`src/rtl/dsp_ctrl_if.sv`:
```
// CPU-side register bus for dsp_ctrl.
// One-cycle request in, one-cycle ready/rdata back.
interface dsp_ctrl_if;
    logic        bus_req;
    logic        bus_we;
    logic [4:0]  bus_addr;
    logic [31:0] bus_wdata;
    logic [31:0] bus_rdata;
    logic        bus_ready;

    modport master (
        output bus_req, bus_we, bus_addr, bus_wdata,
        input  bus_rdata, bus_ready
    );

    modport slave (
        input  bus_req, bus_we, bus_addr, bus_wdata,
        output bus_rdata, bus_ready
    );
endinterface

```
`src/rtl/dsp_ctrl.sv`:
```
// Register front-end and sequencer for an external 8-lane DSP.
// Holds operands, launches one operation, captures results.
module dsp_ctrl #(
    parameter int TIMEOUT = 1023
) (
    input  logic            clk,
    input  logic            rst,
    dsp_ctrl_if.slave       bus,
    output logic            dsp_start,
    output logic [1:0]      dsp_operation,
    output logic [7:0][31:0] dsp_a,
    output logic [7:0][31:0] dsp_b,
    input  logic [7:0][31:0] dsp_result,
    input  logic            dsp_done,
    output logic            irq
);
    localparam int CW = $clog2(TIMEOUT + 1);

    typedef enum logic [1:0] {
        IDLE,
        LAUNCH,
        WAIT,
        CAPTURE
    } state_t;

    state_t          state;
    logic [CW-1:0]   cnt;
    logic [7:0][31:0] a_q;
    logic [7:0][31:0] b_q;
    logic [7:0][31:0] res_q;
    logic [1:0]      op_q;
    logic            irq_en;
    logic            done_flag;
    logic            err_flag;
    logic            done_q;

    logic            wr;
    logic            busy;
    logic            ctrl_wr;
    logic            start_wr;
    logic            sts_wr;
    logic            done_rise;
    logic            tmo;
    logic            done_n;
    logic            err_n;
    logic [31:0]     rd_mux;

    assign wr        = bus.bus_req & bus.bus_we;
    assign busy      = (state != IDLE);
    assign ctrl_wr   = wr & (bus.bus_addr == 5'h18);
    assign start_wr  = ctrl_wr & bus.bus_wdata[0];
    assign sts_wr    = wr & (bus.bus_addr == 5'h19);
    assign done_rise = dsp_done & ~done_q;
    assign tmo       = (cnt == CW'(TIMEOUT - 1));

    assign dsp_a         = a_q;
    assign dsp_b         = b_q;
    assign dsp_operation = op_q;

    // Hardware sets are applied after the W1C so they win a collision.
    always_comb begin
        done_n = done_flag & ~(sts_wr & bus.bus_wdata[1]);
        err_n  = err_flag & ~(sts_wr & bus.bus_wdata[2]);
        if (state == CAPTURE)
            done_n = 1'b1;
        if (busy && start_wr)
            err_n = 1'b1;
        if (state == WAIT && !done_rise && tmo)
            err_n = 1'b1;
    end

    always_comb begin
        rd_mux = '0;
        case (bus.bus_addr[4:3])
            2'd0: rd_mux = a_q[bus.bus_addr[2:0]];
            2'd1: rd_mux = b_q[bus.bus_addr[2:0]];
            2'd2: rd_mux = res_q[bus.bus_addr[2:0]];
            default: begin
                case (bus.bus_addr[2:0])
                    3'd0: rd_mux = {29'd0, op_q, 1'b0};
                    3'd1: rd_mux = {29'd0, err_flag, done_flag, busy};
                    3'd2: rd_mux = {31'd0, irq_en};
                    default: rd_mux = '0;
                endcase
            end
        endcase
    end

    always_ff @(posedge clk or posedge rst) begin
        if (rst) begin
            state         <= IDLE;
            cnt           <= '0;
            a_q           <= '0;
            b_q           <= '0;
            res_q         <= '0;
            op_q          <= 2'd0;
            irq_en        <= 1'b0;
            done_flag     <= 1'b0;
            err_flag      <= 1'b0;
            done_q        <= 1'b0;
            dsp_start     <= 1'b0;
            irq           <= 1'b0;
            bus.bus_ready <= 1'b0;
            bus.bus_rdata <= '0;
        end else begin
            bus.bus_ready <= bus.bus_req;
            bus.bus_rdata <= (bus.bus_req && !bus.bus_we) ? rd_mux : '0;
            done_q        <= dsp_done;
            done_flag     <= done_n;
            err_flag      <= err_n;
            irq           <= irq_en & (done_flag | err_flag);
            dsp_start     <= 1'b0;

            if (wr && bus.bus_addr == 5'h1A)
                irq_en <= bus.bus_wdata[0];

            // Operands and OP are frozen while an operation is in flight.
            if (wr && !busy) begin
                if (bus.bus_addr[4:3] == 2'd0)
                    a_q[bus.bus_addr[2:0]] <= bus.bus_wdata;
                if (bus.bus_addr[4:3] == 2'd1)
                    b_q[bus.bus_addr[2:0]] <= bus.bus_wdata;
                if (ctrl_wr)
                    op_q <= bus.bus_wdata[2:1];
            end

            case (state)
                IDLE: begin
                    if (start_wr) begin
                        state     <= LAUNCH;
                        dsp_start <= 1'b1;
                    end
                end
                LAUNCH: begin
                    cnt   <= '0;
                    state <= WAIT;
                end
                WAIT: begin
                    cnt <= cnt + 1'b1;
                    if (done_rise)
                        state <= CAPTURE;
                    else if (tmo)
                        state <= IDLE;
                end
                CAPTURE: begin
                    res_q <= dsp_result;
                    state <= IDLE;
                end
                default: state <= IDLE;
            endcase
        end
    end
endmodule
```
`src/flat_wrapper.sv`:
```
// flat-port wrapper written by rule: the top's interface ports become plain ports
module dsp_ctrl_flat 
#(
    parameter int TIMEOUT = 1023
)
  (clk, rst, dsp_start, dsp_operation, dsp_a, dsp_b, dsp_result, dsp_done, irq, bus_bus_req, bus_bus_we, bus_bus_addr, bus_bus_wdata, bus_bus_rdata, bus_bus_ready);
  dsp_ctrl_if bus_i ();
  input  logic clk;
  input  logic rst;
  output logic dsp_start;
  output logic [1:0] dsp_operation;
  output logic [7:0][31:0] dsp_a;
  output logic [7:0][31:0] dsp_b;
  input  logic [7:0][31:0] dsp_result;
  input  logic dsp_done;
  output logic irq;
  input wire logic [$bits(bus_i.bus_req)-1:0] bus_bus_req;
  input wire logic [$bits(bus_i.bus_we)-1:0] bus_bus_we;
  input wire logic [$bits(bus_i.bus_addr)-1:0] bus_bus_addr;
  input wire logic [$bits(bus_i.bus_wdata)-1:0] bus_bus_wdata;
  output wire logic [$bits(bus_i.bus_rdata)-1:0] bus_bus_rdata;
  output wire logic [$bits(bus_i.bus_ready)-1:0] bus_bus_ready;
  assign bus_i.bus_req = bus_bus_req;
  assign bus_i.bus_we = bus_bus_we;
  assign bus_i.bus_addr = bus_bus_addr;
  assign bus_i.bus_wdata = bus_bus_wdata;
  assign bus_bus_rdata = bus_i.bus_rdata;
  assign bus_bus_ready = bus_i.bus_ready;
  dsp_ctrl #(.TIMEOUT(TIMEOUT)) u_core (.clk(clk), .rst(rst), .bus(bus_i), .dsp_start(dsp_start), .dsp_operation(dsp_operation), .dsp_a(dsp_a), .dsp_b(dsp_b), .dsp_result(dsp_result), .dsp_done(dsp_done), .irq(irq));
endmodule
```
`config.mk`:
```
export PLATFORM = asap7
export DESIGN_NAME = dsp_ctrl_flat
export DESIGN_NICKNAME = d
export VERILOG_FILES = /design/src/rtl/dsp_ctrl_if.sv /design/src/rtl/dsp_ctrl.sv /design/src/flat_wrapper.sv
export SDC_FILE = /design/constraint.sdc
export NUM_CORES = 1
export LEC_CHECK = 0
export BUFFER_PORTS_ARGS = -buffer_cell BUFx2_ASAP7_75t_R
export CAP_MARGIN = 30
export CORE_ASPECT_RATIO = 0.5
export CORE_UTILIZATION = 35
export CORNER = WC
export CTS_BUF_LIST = BUFx16f_ASAP7_75t_R
export DETAILED_ROUTE_END_ITERATION = 8
export PLACE_DENSITY = 0.56
export SKIP_LAST_GASP = 1
export SLEW_MARGIN = 5
export SYNTH_ARGS = -nofsm -noshare
export SYNTH_HDL_FRONTEND = slang
export SYNTH_SLANG_ARGS = --single-unit
export TNS_END_PERCENT = 20
```
`constraint.sdc`:
```
# times in ps, capacitances in fF
create_clock -name clk -period 13340 [get_ports clk]
set_clock_uncertainty 10 [all_clocks]
set_input_delay 4002 -clock clk [delete_from_list [all_inputs] [get_ports clk]]
set_output_delay 4002 -clock clk [all_outputs]
set_load 2 [all_outputs]
```
# Word level (Yosys, flattened, before mapping)
# Index checks and enable logic that the tools add are counted.
# W data, S select, Z words.
[word_totals]
reg_bits = 821
elab_cells = 107
out_inout_bits = 549
[classes]
order_cmp = 2
n_bitwise = 14
n_mux = 23
reduce_logical = 19
eq_ne = 13
addsub = 1
[ops]
columns = ["op", "n"]
rows = [
  ["$bwmux W256", 2],
  ["$bmux W32 S3", 3],
  ["$mux W32", 5],
  ["$demux W32 S3", 1],
  ["$pmux W32 S3", 1],
  ["$pmux W10 S2", 1],
  ["$eq A5 B5 Y1 const B", 3],
  ["$add A10 B1 Y10 const B", 1],
  ["$and A1 B1 Y1", 10],
  ["$eq A10 B10 Y1 const B", 1],
  ["$pmux W3 S3", 1],
  ["$pmux W2 S4", 1],
  ["$reduce_and A2 Y1", 4],
  ["$logic_and A1 B1 Y1", 7],
  ["$eq A2 B2 Y1 const B", 3],
  ["$mux W2", 3],
  ["$mux W1", 5],
  ["$eq A2 B1 Y1 const B", 2],
  ["$logic_not A2 Y1", 2],
  ["$lt A3 B4 Y1 const B", 1],
  ["$reduce_bool A2 Y1", 2],
  ["$eq A3 B1 Y1 const B", 1],
  ["$eq A3 B2 Y1 const B", 1],
  ["$ge A3 B1 Y1 const B", 1],
  ["other kinds (6)", 10],
]

# Logic depth before layout (Yosys ltp)
# Gate-level depths: netlist (run 1).
[depth]
depth_word = 7
depth_mapped = 8
ltp_nobuf = 5

# Least setup slack after synthesis (run 1)
# No wires, ideal clock.
[synth_path]
kind = "in2reg"
start = "input bus_bus_addr[2]"
end = "register, netlist name u_core.bus.bus_rdata[1]"
setup_ps = 34.6
setup_slack_ps = 8989.3
t_arrival_ps = 4306.1
stages = 7
cell_sequence = "BUFx2 -> INVx1 -> BUFx2 -> BUFx2 -> OA211x2 -> OAI22x1 -> OA31x2"
[synth_via]
elab_chain_len = 4
word_cells_on_any_way = 12
classes_between = "2 x eq/ne; 9 x mux; 1 x reduce/logical"
[synth_lines]
columns = ["item", "line", "rtl"]
rows = [
  ["start: declaration", "flat_wrapper.sv:19", "input wire logic [$bits(bus_i.bus_addr)-1:0] bus_bus_addr;"],
  ["$bmux W32 S3 (tied with other cells)", "dsp_ctrl.sv:77", "2'd2: rd_mux = res_q[bus.bus_addr[2:0]];"],
  ["$mux W32 (not written as such) (tied with other cells)", "dsp_ctrl.sv:77", ""],
  ["$pmux W32 S3 (*)", "dsp_ctrl.sv:74", "case (bus.bus_addr[4:3])"],
  ["$mux W32 (*)", "dsp_ctrl.sv:107", "bus.bus_rdata <= (bus.bus_req && !bus.bus_we) ? rd_mux : '0;"],
]
# Every way passes the cells marked *; elsewhere a longest branch is shown, timed or not. The select of a mux whose other input is x is not followed.
# A chain may end at the register's enable or synchronous reset.

# Worst setup path after layout (run 1)
[layout_path]
start = "input bus_bus_addr[3]"
end = "register u_core.a_q, in the netlist u_core.dsp_a[159]"
[layout_via]
elab_chain_len = 2
[layout_lines]
columns = ["item", "line", "rtl"]
rows = [
  ["$logic_not A2 Y1", "dsp_ctrl.sv:119", "if (bus.bus_addr[4:3] == 2'd0)"],
  ["$reduce_and A2 Y1 (no line)", "--", ""],
  ["end signal: indexed assignment", "dsp_ctrl.sv:120", "a_q[bus.bus_addr[2:0]] <= bus.bus_wdata;"],
  ["end: declaration", "dsp_ctrl.sv:28", "logic [7:0][31:0] a_q;"],
]
# Every way passes these cells.

==> out/qor.txt, run 1 <==
Status: completed
Final ANT Viol Nets: 0
Multi-input gate area: 257 um^2
Netlist cell types: 39
Slowest Stage Delay on Critical Path: 157 ps
Die X-Extent: 61.9 um
CP endpoint kind: flop
Total grt overflow: 0
CTS buffer count: 45
Hold Path Class: reg -> reg
Period utilization: 35.5%
Ports: 847
FF+latch count, synth: 821
Rel. slew slack: 8.84%
Root Buffer: BUFx16f
N_diodes: 0
Routed wire per std cell: 3.71 um
F_max: 0.211 GHz
Bufs on Longest Clock Path: 3
Worst Setup Slack, final: 8600 ps
Clock sink total: 821
Synth warnings: 1
Hold_ws: 71.8 ps
Sequential cell area: 311 um^2
RSZ-0062 raised after global routing: no
WP buf/inv: 4
Via count: 50600
CP delay by family, top: buffers and inverters
Total GRT Usage: 13.4%
Worst slew pin tran: 292 ps
Core Box Area: 1780 um^2
Critical path launch point type: input pin
WS Path Type: in -> reg
Global-route wire length before repair: 31300 um
Max Cap Violations: 0
Min cycle time layout: 4740 ps
Port Buffers: 846
CP Max Fanout: 78
Hold_buf cts: 0
# setup viols final: 0
Largest net degree at the start of global routing: 98
Seq/Total Area, Yosys: 49.6%
Drt via density: 8.16
Synthesis-to-finish area growth: 16.4%
Dpl hpwl: 16900 um
Share of layout cells above drive strength 1: 37.4%
H-tree depth: 2
Die H: 31.9 um
Placer Congestion: 0.609
Initial Util: 35.3%
Arrival time at the worst endpoint: 4811 ps
P per Cell Area: 308 nW/um^2
TritonCTS clock tree: done
Residual DRC: 0
Iteration-0 DRC Markers: 1328
Max Slew Vio Count: 0
Most used cell, CP: BUFx2
WL final: 23000 um
Number of global-route vias before repair: 43600
Clock slew at reported path FFs: 24 ps
Post-CTS setup buffer count: 0
Mapped cell area: 628 um^2
FILL cells: 8995
P_leak: 7170 nW
Mapped Cells: 4429
Die area: 1980 um^2
Post-Place Worst Slack: 8530 ps
Worst-Skew Late Latency: 121 ps
Final Hold Vio Count: 0
WP data required: 13412 ps
Synthesized area per cell: 0.142 um^2
VDD IR max: 0.124 mV
Nets: 6138
CTS resizes: 0
Setup_tns: 0 ps
Row count: 110
CP max-delay cell: NAND2x1
TritonRoute pass-1 iters: 4
Critical Path, Cell by Cell: BUFx2 -> NOR2x1 -> AND3x1 -> BUFx5 -> BUFx3 -> NAND2x1 -> BUFx2 -> OA21x2
==> stage by stage <==
step	util (%)	cell area (um^2)	instances	power, W
after floorplan	-	664	5249	0.000165
after global placement	40.1	713	6123	0.000185
after detailed placement	40.1	713	6123	0.000185
after CTS	41.1	730	6202	0.000225
after global routing	41.1	730	6204	0.000231
final	41.1	730	6204	0.000225
==> state kept, by name, indices dropped and copies added, names as in the netlist <==
| register | flops |
|---|---|
| u_core.dsp_a | 256 |
| u_core.dsp_b | 256 |
| u_core.res_q | 256 |
| u_core.bus.bus_rdata | 32 |
| u_core.cnt | 10 |
| u_core.dsp_operation | 2 |
| u_core.state | 2 |
| u_core.bus.bus_ready | 1 |
| u_core.done_flag | 1 |
| u_core.done_q | 1 |
| u_core.dsp_start | 1 |
| u_core.err_flag | 1 |
| u_core.irq | 1 |
| u_core.irq_en | 1 |
==> cells in the mapped netlist <==
library cell / n / area share, %
AND2x2: 98 / 1.4
AND3x1: 53 / 0.74
AND4x1: 11 / 0.18
AO211x2: 5 / 0.19
AO21x1: 339 / 4.7
AO221x1: 66 / 1.5
AO222x2: 11 / 0.31
AO22x1: 23 / 0.48
AO31x2: 1 / 0.037
AO32x1: 1 / 0.019
AOI211x1: 1 / 0.028
AOI21x1: 3 / 0.056
AOI221x1: 52 / 1.7
AOI22x1: 7 / 0.16
BUFx2: 307 / 3.6
BUFx3: 47 / 0.66
BUFx4f: 17 / 0.32
BUFx6f: 8 / 0.19
DFFASRHQNx1: 821 / 50
INVx1: 668 / 4.7
INVx2: 2 / 0.019
NAND2x1: 667 / 9.3
NAND3x1: 1 / 0.026
NOR2x1: 23 / 0.32
NOR2x2: 1 / 0.023
OA211x2: 189 / 3.5
OA21x2: 804 / 13
OA222x2: 2 / 0.056
OA22x2: 4 / 0.093
OA31x2: 5 / 0.17
OA33x2: 6 / 0.14
OAI21x1: 6 / 0.11
OAI22x1: 8 / 0.19
OR2x2: 70 / 0.98
OR3x1: 59 / 0.82
OR4x1: 40 / 0.65
OR5x1: 1 / 0.019
TIEHIx1: 1 / 0.0070
XNOR2x2: 1 / 0.026
==> layout by cell type, fill, tap and decap left out, types with 47 or more instances in the layout <==
master / instances
AND2x2: 98
AND3x1: 53
AO21x1: 339
AO221x1: 66
AOI221x1: 52
BUFx16f: 47
BUFx2: 865
DFFASRHQNx1: 821
INVx1: 674
NAND2x1: 667
OA211x2: 189
OA21x2: 804
OR2x2: 70
OR3x1: 59
TIEHIx1: 821
==> layout make-up <==
class,instances,share of cell area (%)
Tie cell,821,4.92
Clock inverter,34,0.295
Multi-Input combinational cell,2558,35.2
Tap cell,332,1.33
Timing Repair Buffer,923,9.59
Inverter,670,4.04
Clock buffer,45,1.98
Sequential cell,821,42.6
==> layer usage <==
layer	track usage [%]	up-vias	wire length [um]
M1	-	16600	-
M2	26.1	29100	6950
M3	30.4	3911	12300
M4	2.70	1073	2020
M5	5.92	4	1760
M6	0	2	0
M7	0.0530	-	10
==> path summary, 6_finish.rpt <==
check                      depth (start not counted)                end       startpoint  slack, ps
setup / recovery                                   8  u_core.dsp_a[159]  bus_bus_addr[3]       8600
max in group asynchronous                          5   u_core.res_q[33]              rst       8897
setup reg to reg                                   7  u_core.dsp_a[139]  u_core.state[1]      12440
hold reg to reg                                    1         u_core.irq    u_core.irq_en         72
hold / removal                                     1         u_core.irq    u_core.irq_en         72
min in group asynchronous                          2   u_core.dsp_a[19]              rst       3895
==> cell families after synthesis <==
| kind of cell | synth area share (%) |
|---|---|
| other | 0.00697 |
| buffers and inverters | 9.40 |
| AO/OA/AOI/OAI | 26.6 |
| XOR/XNOR | 0.0256 |
| AND/OR/NAND/NOR | 14.4 |
| flip-flops | 49.6 |
==> power breakdown <==
part	total, W	internal, W	switching (W)	leakage [nW]
clock	0.0000400	0.0000188	0.0000209	347
combinational	0.0000918	0.0000449	0.0000421	4740
sequential	0.0000930	0.0000788	0.0000120	2090
==> worst register-to-register path, delay by kind of cell (launching register included) <==
| kind | cells | stage delay, ps |
|---|---|---|
| buf+inv | 3 | 381 |
| simple gates | 3 | 280 |
| flops | 1 | 147 |
| compound gates | 1 | 67 |
Power figures use the tool's default switching activity.
==> run 2: changes to the inputs <==
clock period = 4630 ps   (was 13340 ps; I/O delays follow)
==> run 2 against run 1 <==
Sequential power rose to 2.8 times the previous value. Routed wire length is 1.4% higher. Combinational power grew to 2.8 times the previous value. Utilization barely moved. Die area is the same. Clock-buffer cell count stayed put. First-iteration DRC count shrank 8.2%. Final area barely moved. Register-to-register slack got worse by 8600 ps. Critical endpoint is now u_core.dsp_a[223].
==> out/qor.txt, run 2 (same netlist as run 1, synthesis figures left out) <==
Status: completed
Bufs on Longest Clock Path: 3
P_leak: 7170 nW
Initial Util: 35.3%
Max Slew Vio Count: 0
Final ANT Viol Nets: 0
Iteration-0 DRC Markers: 1219
Min cycle time layout: 2102 ps
H-tree depth: 2
Root Buffer: BUFx16f
Core Box Area: 1780 um^2
Rel. slew slack: 0.918%
Largest net degree at the start of global routing: 98
Drt via density: 8.19
Most common cell after layout, fill and taps aside: BUFx2
CTS buffer count: 45
Nets: 6137
P per Cell Area: 873 nW/um^2
Die area: 1980 um^2
GR Layer Usage M2: 25.5%
Row count: 110
# setup viols final: 0
TritonCTS clock tree: done
Slowest Stage Delay on Critical Path: 127 ps
CP endpoint kind: flop
M4 Use GR: 3.64%
Dpl hpwl: 17300 um
WS Path Type: in -> reg
TritonRoute pass-1 iters: 4
Critical path launch point type: input pin
CP Max Fanout: 73
Total grt overflow: 0
Arrival time at the worst endpoint: 2171 ps
Period utilization: 45.4%
DP Cell Count: 6124
F_max: 0.476 GHz
WP data required: 4700 ps
Die H: 31.9 um
Most frequent cells in the layout: 868 x BUFx2, 821 x DFFASRHQNx1, 821 x TIEHIx1
Hold Path Class: reg -> reg
Port Buffers: 846
Via count: 50800
Gr busiest metal: M3
Placer Congestion: 0.595
Residual DRC: 0
Share of layout cells above drive strength 1: 37.4%
VDD IR max: 0.371 mV
Clock sink total: 821
Routed wire per std cell: 3.77 um
Critical Path, Cell by Cell: BUFx8 -> INVx4 -> AND2x2 -> BUFx6f -> BUFx5 -> NAND2x1 -> BUFx2 -> OA21x2
Synthesis-to-finish area growth: 16.4%
RSZ-0062 raised after global routing: no
Non-Filler Instances: 6201
Final Hold Vio Count: 0
WP buf/inv: 5
Max Cap Violations: 0
Worst slew pin tran: 317 ps
CP max-delay cell: BUFx5
Ports: 847
Setup_tns: 0 ps
Grt M3 use: 31.2%
N_diodes: 0
Die X-Extent: 61.9 um
WL final: 23400 um
Worst-Skew Late Latency: 125 ps
CP delay by family, top: buffers and inverters
Hold_buf cts: 0
CTS resizes: 0
Post-CTS setup buffer count: 0
Total GRT Usage: 13.6%
Number of global-route vias before repair: 44000
Global-route wire length before repair: 31800 um
Clock slew at reported path FFs: 27 ps
[run 2: changes by cell type in the layout (fill, tap and decap cells not counted), moves of 2 or more]
| cell | previous run | this run |
|---|---|---|
| BUFx2 | 865 | 868 |
| INVx8 | 0 | 2 |
| INVx3 | 3 | 6 |
| BUFx16f | 47 | 45 |
| BUFx6f | 8 | 11 |
| INVx1 | 674 | 669 |
| BUFx3 | 16 | 11 |
| INVx2 | 16 | 13 |
| INVx6 | 0 | 2 |
| INVx4 | 6 | 4 |
[run 2: per-stage QoR]
step                setup WS (ps)  utilization, %  area, um^2  power [W]  hold WS, ps
global placement             2500            40.1         713   0.000522         75.8
finish                       2528            41.1         730   0.000637         70.1
floorplan                    1216               -         664   0.000460         68.1
CTS                          2612            41.1         730   0.000637         68.4
global route                 2536            41.1         730   0.000656         74.6
detailed placement           2485            40.1         713   0.000523         73.8
[run 2: where the power goes]
part / switching (W) / internal (W) / total, W
Combinational: 0.000122 / 0.000129 / 0.000256
Clock: 0.0000611 / 0.0000544 / 0.000116
Sequential: 0.0000362 / 0.000227 / 0.000265
Total: 0.000219 / 0.000411 / 0.000637
[run 2: final timing paths]
check	startpoint	to	slack (ps)	cells after the start
worst max-delay path	bus_bus_addr[0]	u_core.dsp_a[223]	2528	8
worst min-delay path	u_core.done_flag	u_core.irq	70	1
worst max register to register	u_core.state[1]	u_core.res_q[220]	3797	5
worst min register to register	u_core.done_flag	u_core.irq	70	1
max in group asynchronous	rst	u_core.res_q[1]	2554	6
min in group asynchronous	rst	u_core.dsp_a[60]	1307	2
[run 2: metal layers]
metal | wire length (um) | vias to the layer above
M2 | 6830 | 29200
M7 | 0 | -
M3 | 12500 | 3966
M1 | - | 16600
M4 | 2270 | 1025
M5 | 1700 | 4
M6 | 0 | 0
[run 2: final cells by class]
cell class                 instances  area [um^2]
clock inverter                    32         2.62
tie                              821         35.9
sequential                       821          311
timing repair buffer             922         69.6
multi-input combinational       2558          257
clock buffer                      45         14.4
tap                              332         9.68
fill                            9082         1050
inverter                         670         29.5
==> run 3: changes to the inputs <==
ABC_AREA = 1   (was default)
clock period = 2080 ps   (was 4630 ps; I/O delays follow)
==> run 3 against run 2 <==
Global-route usage is 1.4 points lower. First-iteration DRC count shrank 13%. Clock-buffer cell count rose by 2. Die area rose by 4.7%. Routed wire length down 6.2%. Synthesized cell count is 8.5% higher. Critical path depth did not move. Sequential share of layout area down 1.7 points. Clock power rose by 130%.
==> out/qor.txt, run 3 <==
Status: completed
Synth warnings: 1
Synthesis-to-finish area growth: 15.6%
Residual DRC: 0
P_leak: 6850 nW
WS Path Type: in -> reg
Hold_buf cts: 0
Synth area leader: DFFASRHQNx1
Most frequent cells in the layout: 858 x BUFx2, 827 x NOR2x1, 821 x DFFASRHQNx1, 821 x TIEHIx1, 734 x INVx1
Placer Congestion: 0.617
Ys flop type: DFFASRHQNx1
Period utilization: 58.2%
Comb pwr share: 41.5%
Most common cell after layout, fill and taps aside: BUFx2
Min cycle time layout: 1211 ps
Sw Pwr: 0.000570 W
Post-Place Worst Slack: 757 ps
Worst Setup Slack, final: 869 ps
Most frequent cell after synthesis: NOR2x1
Max Slew Vio Count: 0
Worst slew pin tran: 278 ps
P per Cell Area: 1980 nW/um^2
CTS resizes: 0
FF+latch count, synth: 821
Ports: 847
F_max: 0.825 GHz
Cell Area, Placed: 743 um^2
Mapped Cells: 4806
Die area: 2070 um^2
H-tree depth: 2
Number of global-route vias before repair: 44100
TritonCTS clock tree: done
Routed wire per std cell: 3.30 um
Switching Fraction: 37.7%
Bufs on Longest Clock Path: 3
Critical path launch point type: input pin
N_diodes: 0
Mapped cell area: 659 um^2
CP endpoint kind: flop
Final Hold Vio Count: 0
Worst-Skew Late Latency: 123 ps
Sequential power share: 41.1%
Clk pwr share: 17.4%
Total grt overflow: 0
Area contributors post-synth: DFFASRHQNx1 47%, NOR2x1 11%, AO21x1 7.8%
Root Buffer: BUFx16f
Top post-synthesis cells by count: 828 x NOR2x1, 821 x DFFASRHQNx1, 732 x INVx1, 586 x AO21x1, 445 x NAND2x1
Total GRT Usage: 12.3%
Drt via density: 7.55
Post-Layout Inst Area: 762 um^2
Clock slew at reported path FFs: 24 ps
WL final: 21900 um
Global-route wire length before repair: 30400 um
WP data required: 2171 ps
Via count: 50100
Max Cap Violations: 0
# setup viols final: 0
Arrival time at the worst endpoint: 1302 ps
VDD IR max: 0.959 mV
Synthesized area per cell: 0.137 um^2
Row count: 113
TritonRoute pass-1 iters: 4
Core Box Area: 1870 um^2
Die X-Extent: 63.3 um
Share of layout cells above drive strength 1: 21.1%
Largest net degree at the start of global routing: 99
RSZ-0062 raised after global routing: no
Nets: 6556
Initial Util: 35.2%
Netlist cell types: 33
Clock sink total: 821
Internal: 0.000934 W
Port Buffers: 846
Setup_tns: 0 ps
Post-CTS setup buffer count: 0
Die H: 32.7 um
CP Max Fanout: 40
CTS buffer count: 45
Hold Path Class: reg -> reg
Seq/Total Area, Yosys: 47.3%
Final ANT Viol Nets: 0
Dpl hpwl: 16700 um
Fin util: 40.7%
Proportion of netlist area held by the largest area contributor: 47.3%
Ys async rst share: 100%
Rel. slew slack: 13.3%
Iteration-0 DRC Markers: 1063
[run 3: cell type report]
| cell class | count | area, um^2 |
|---|---|---|
| fillers | 9445 | 1110 |
| flip-flops and latches | 821 | 311 |
| multi-input cells | 2915 | 284 |
| repair buffers | 920 | 70.0 |
| tie cells | 821 | 35.9 |
| inverters | 734 | 32.6 |
| clock buffers | 47 | 15.1 |
| well taps | 341 | 9.94 |
| clock inverters | 36 | 2.76 |
[run 3: kinds of logic (layout without fill, tap and decap cells)]
group           count (synthesis)  after routing  synth area share (%)
compound gates               1496           1496                  24.0
buf+inv                      1069           1737                  9.61
other cells                     1            821               0.00664
simple gates                 1419           1419                  19.1
flops                         821            821                  47.3
[run 3: path summary, 6_finish.rpt]
kind | startpoint | slack [ps] | cells after the start | to
min in group asynchronous | rst | 532 | 2 | u_core.dsp_b[144]
hold / removal | u_core.done_flag | 75 | 1 | u_core.irq
setup / recovery | bus_bus_addr[1] | 869 | 8 | u_core.dsp_a[90]
max in group asynchronous | rst | 1131 | 4 | u_core.res_q[11]
hold reg to reg | u_core.done_flag | 75 | 1 | u_core.irq
setup reg to reg | u_core.state[0] | 1197 | 6 | u_core.res_q[13]
[run 3: power by group through the flow]
stage | logic [W] | clock network [W] | registers, W
2_1_floorplan | 0.000465 | 0 | 0.000623
3_3_place_gp | 0.000621 | 0 | 0.000626
3_5_place_dp | 0.000624 | 0 | 0.000627
4_1_cts | 0.000627 | 0.000265 | 0.000621
5_1_grt | 0.000654 | 0.000276 | 0.000628
6_report | 0.000627 | 0.000263 | 0.000621
[run 3: through the flow]
step           instances  total power (W)  hold WS [ps]
3_5_place_dp        6550          0.00125          76.8
6_report            6635          0.00151          75.4
2_1_floorplan       5626          0.00109          70.8
3_3_place_gp        6550          0.00125          74.1
5_1_grt             6635          0.00156          79.2
4_1_cts             6633          0.00151          76.6
[run 3: metal layers]
layer,vias up,wire length [um],track usage [%]
M6,0,0,0
M4,1014,1830,2.70
M7,-,0,0
M5,2,1470,4.55
M3,3372,11800,28.1
M2,28600,6850,24.1
M1,17100,-,-
[run 3: worst max-delay path, stage by stage]
cell,delay [ps]
BUFx8,60
INVx11,62
NOR2x1,89
NAND2x1,64
NOR2x2,101
BUFx3,127
NOR2x1,45
AO21x2,46
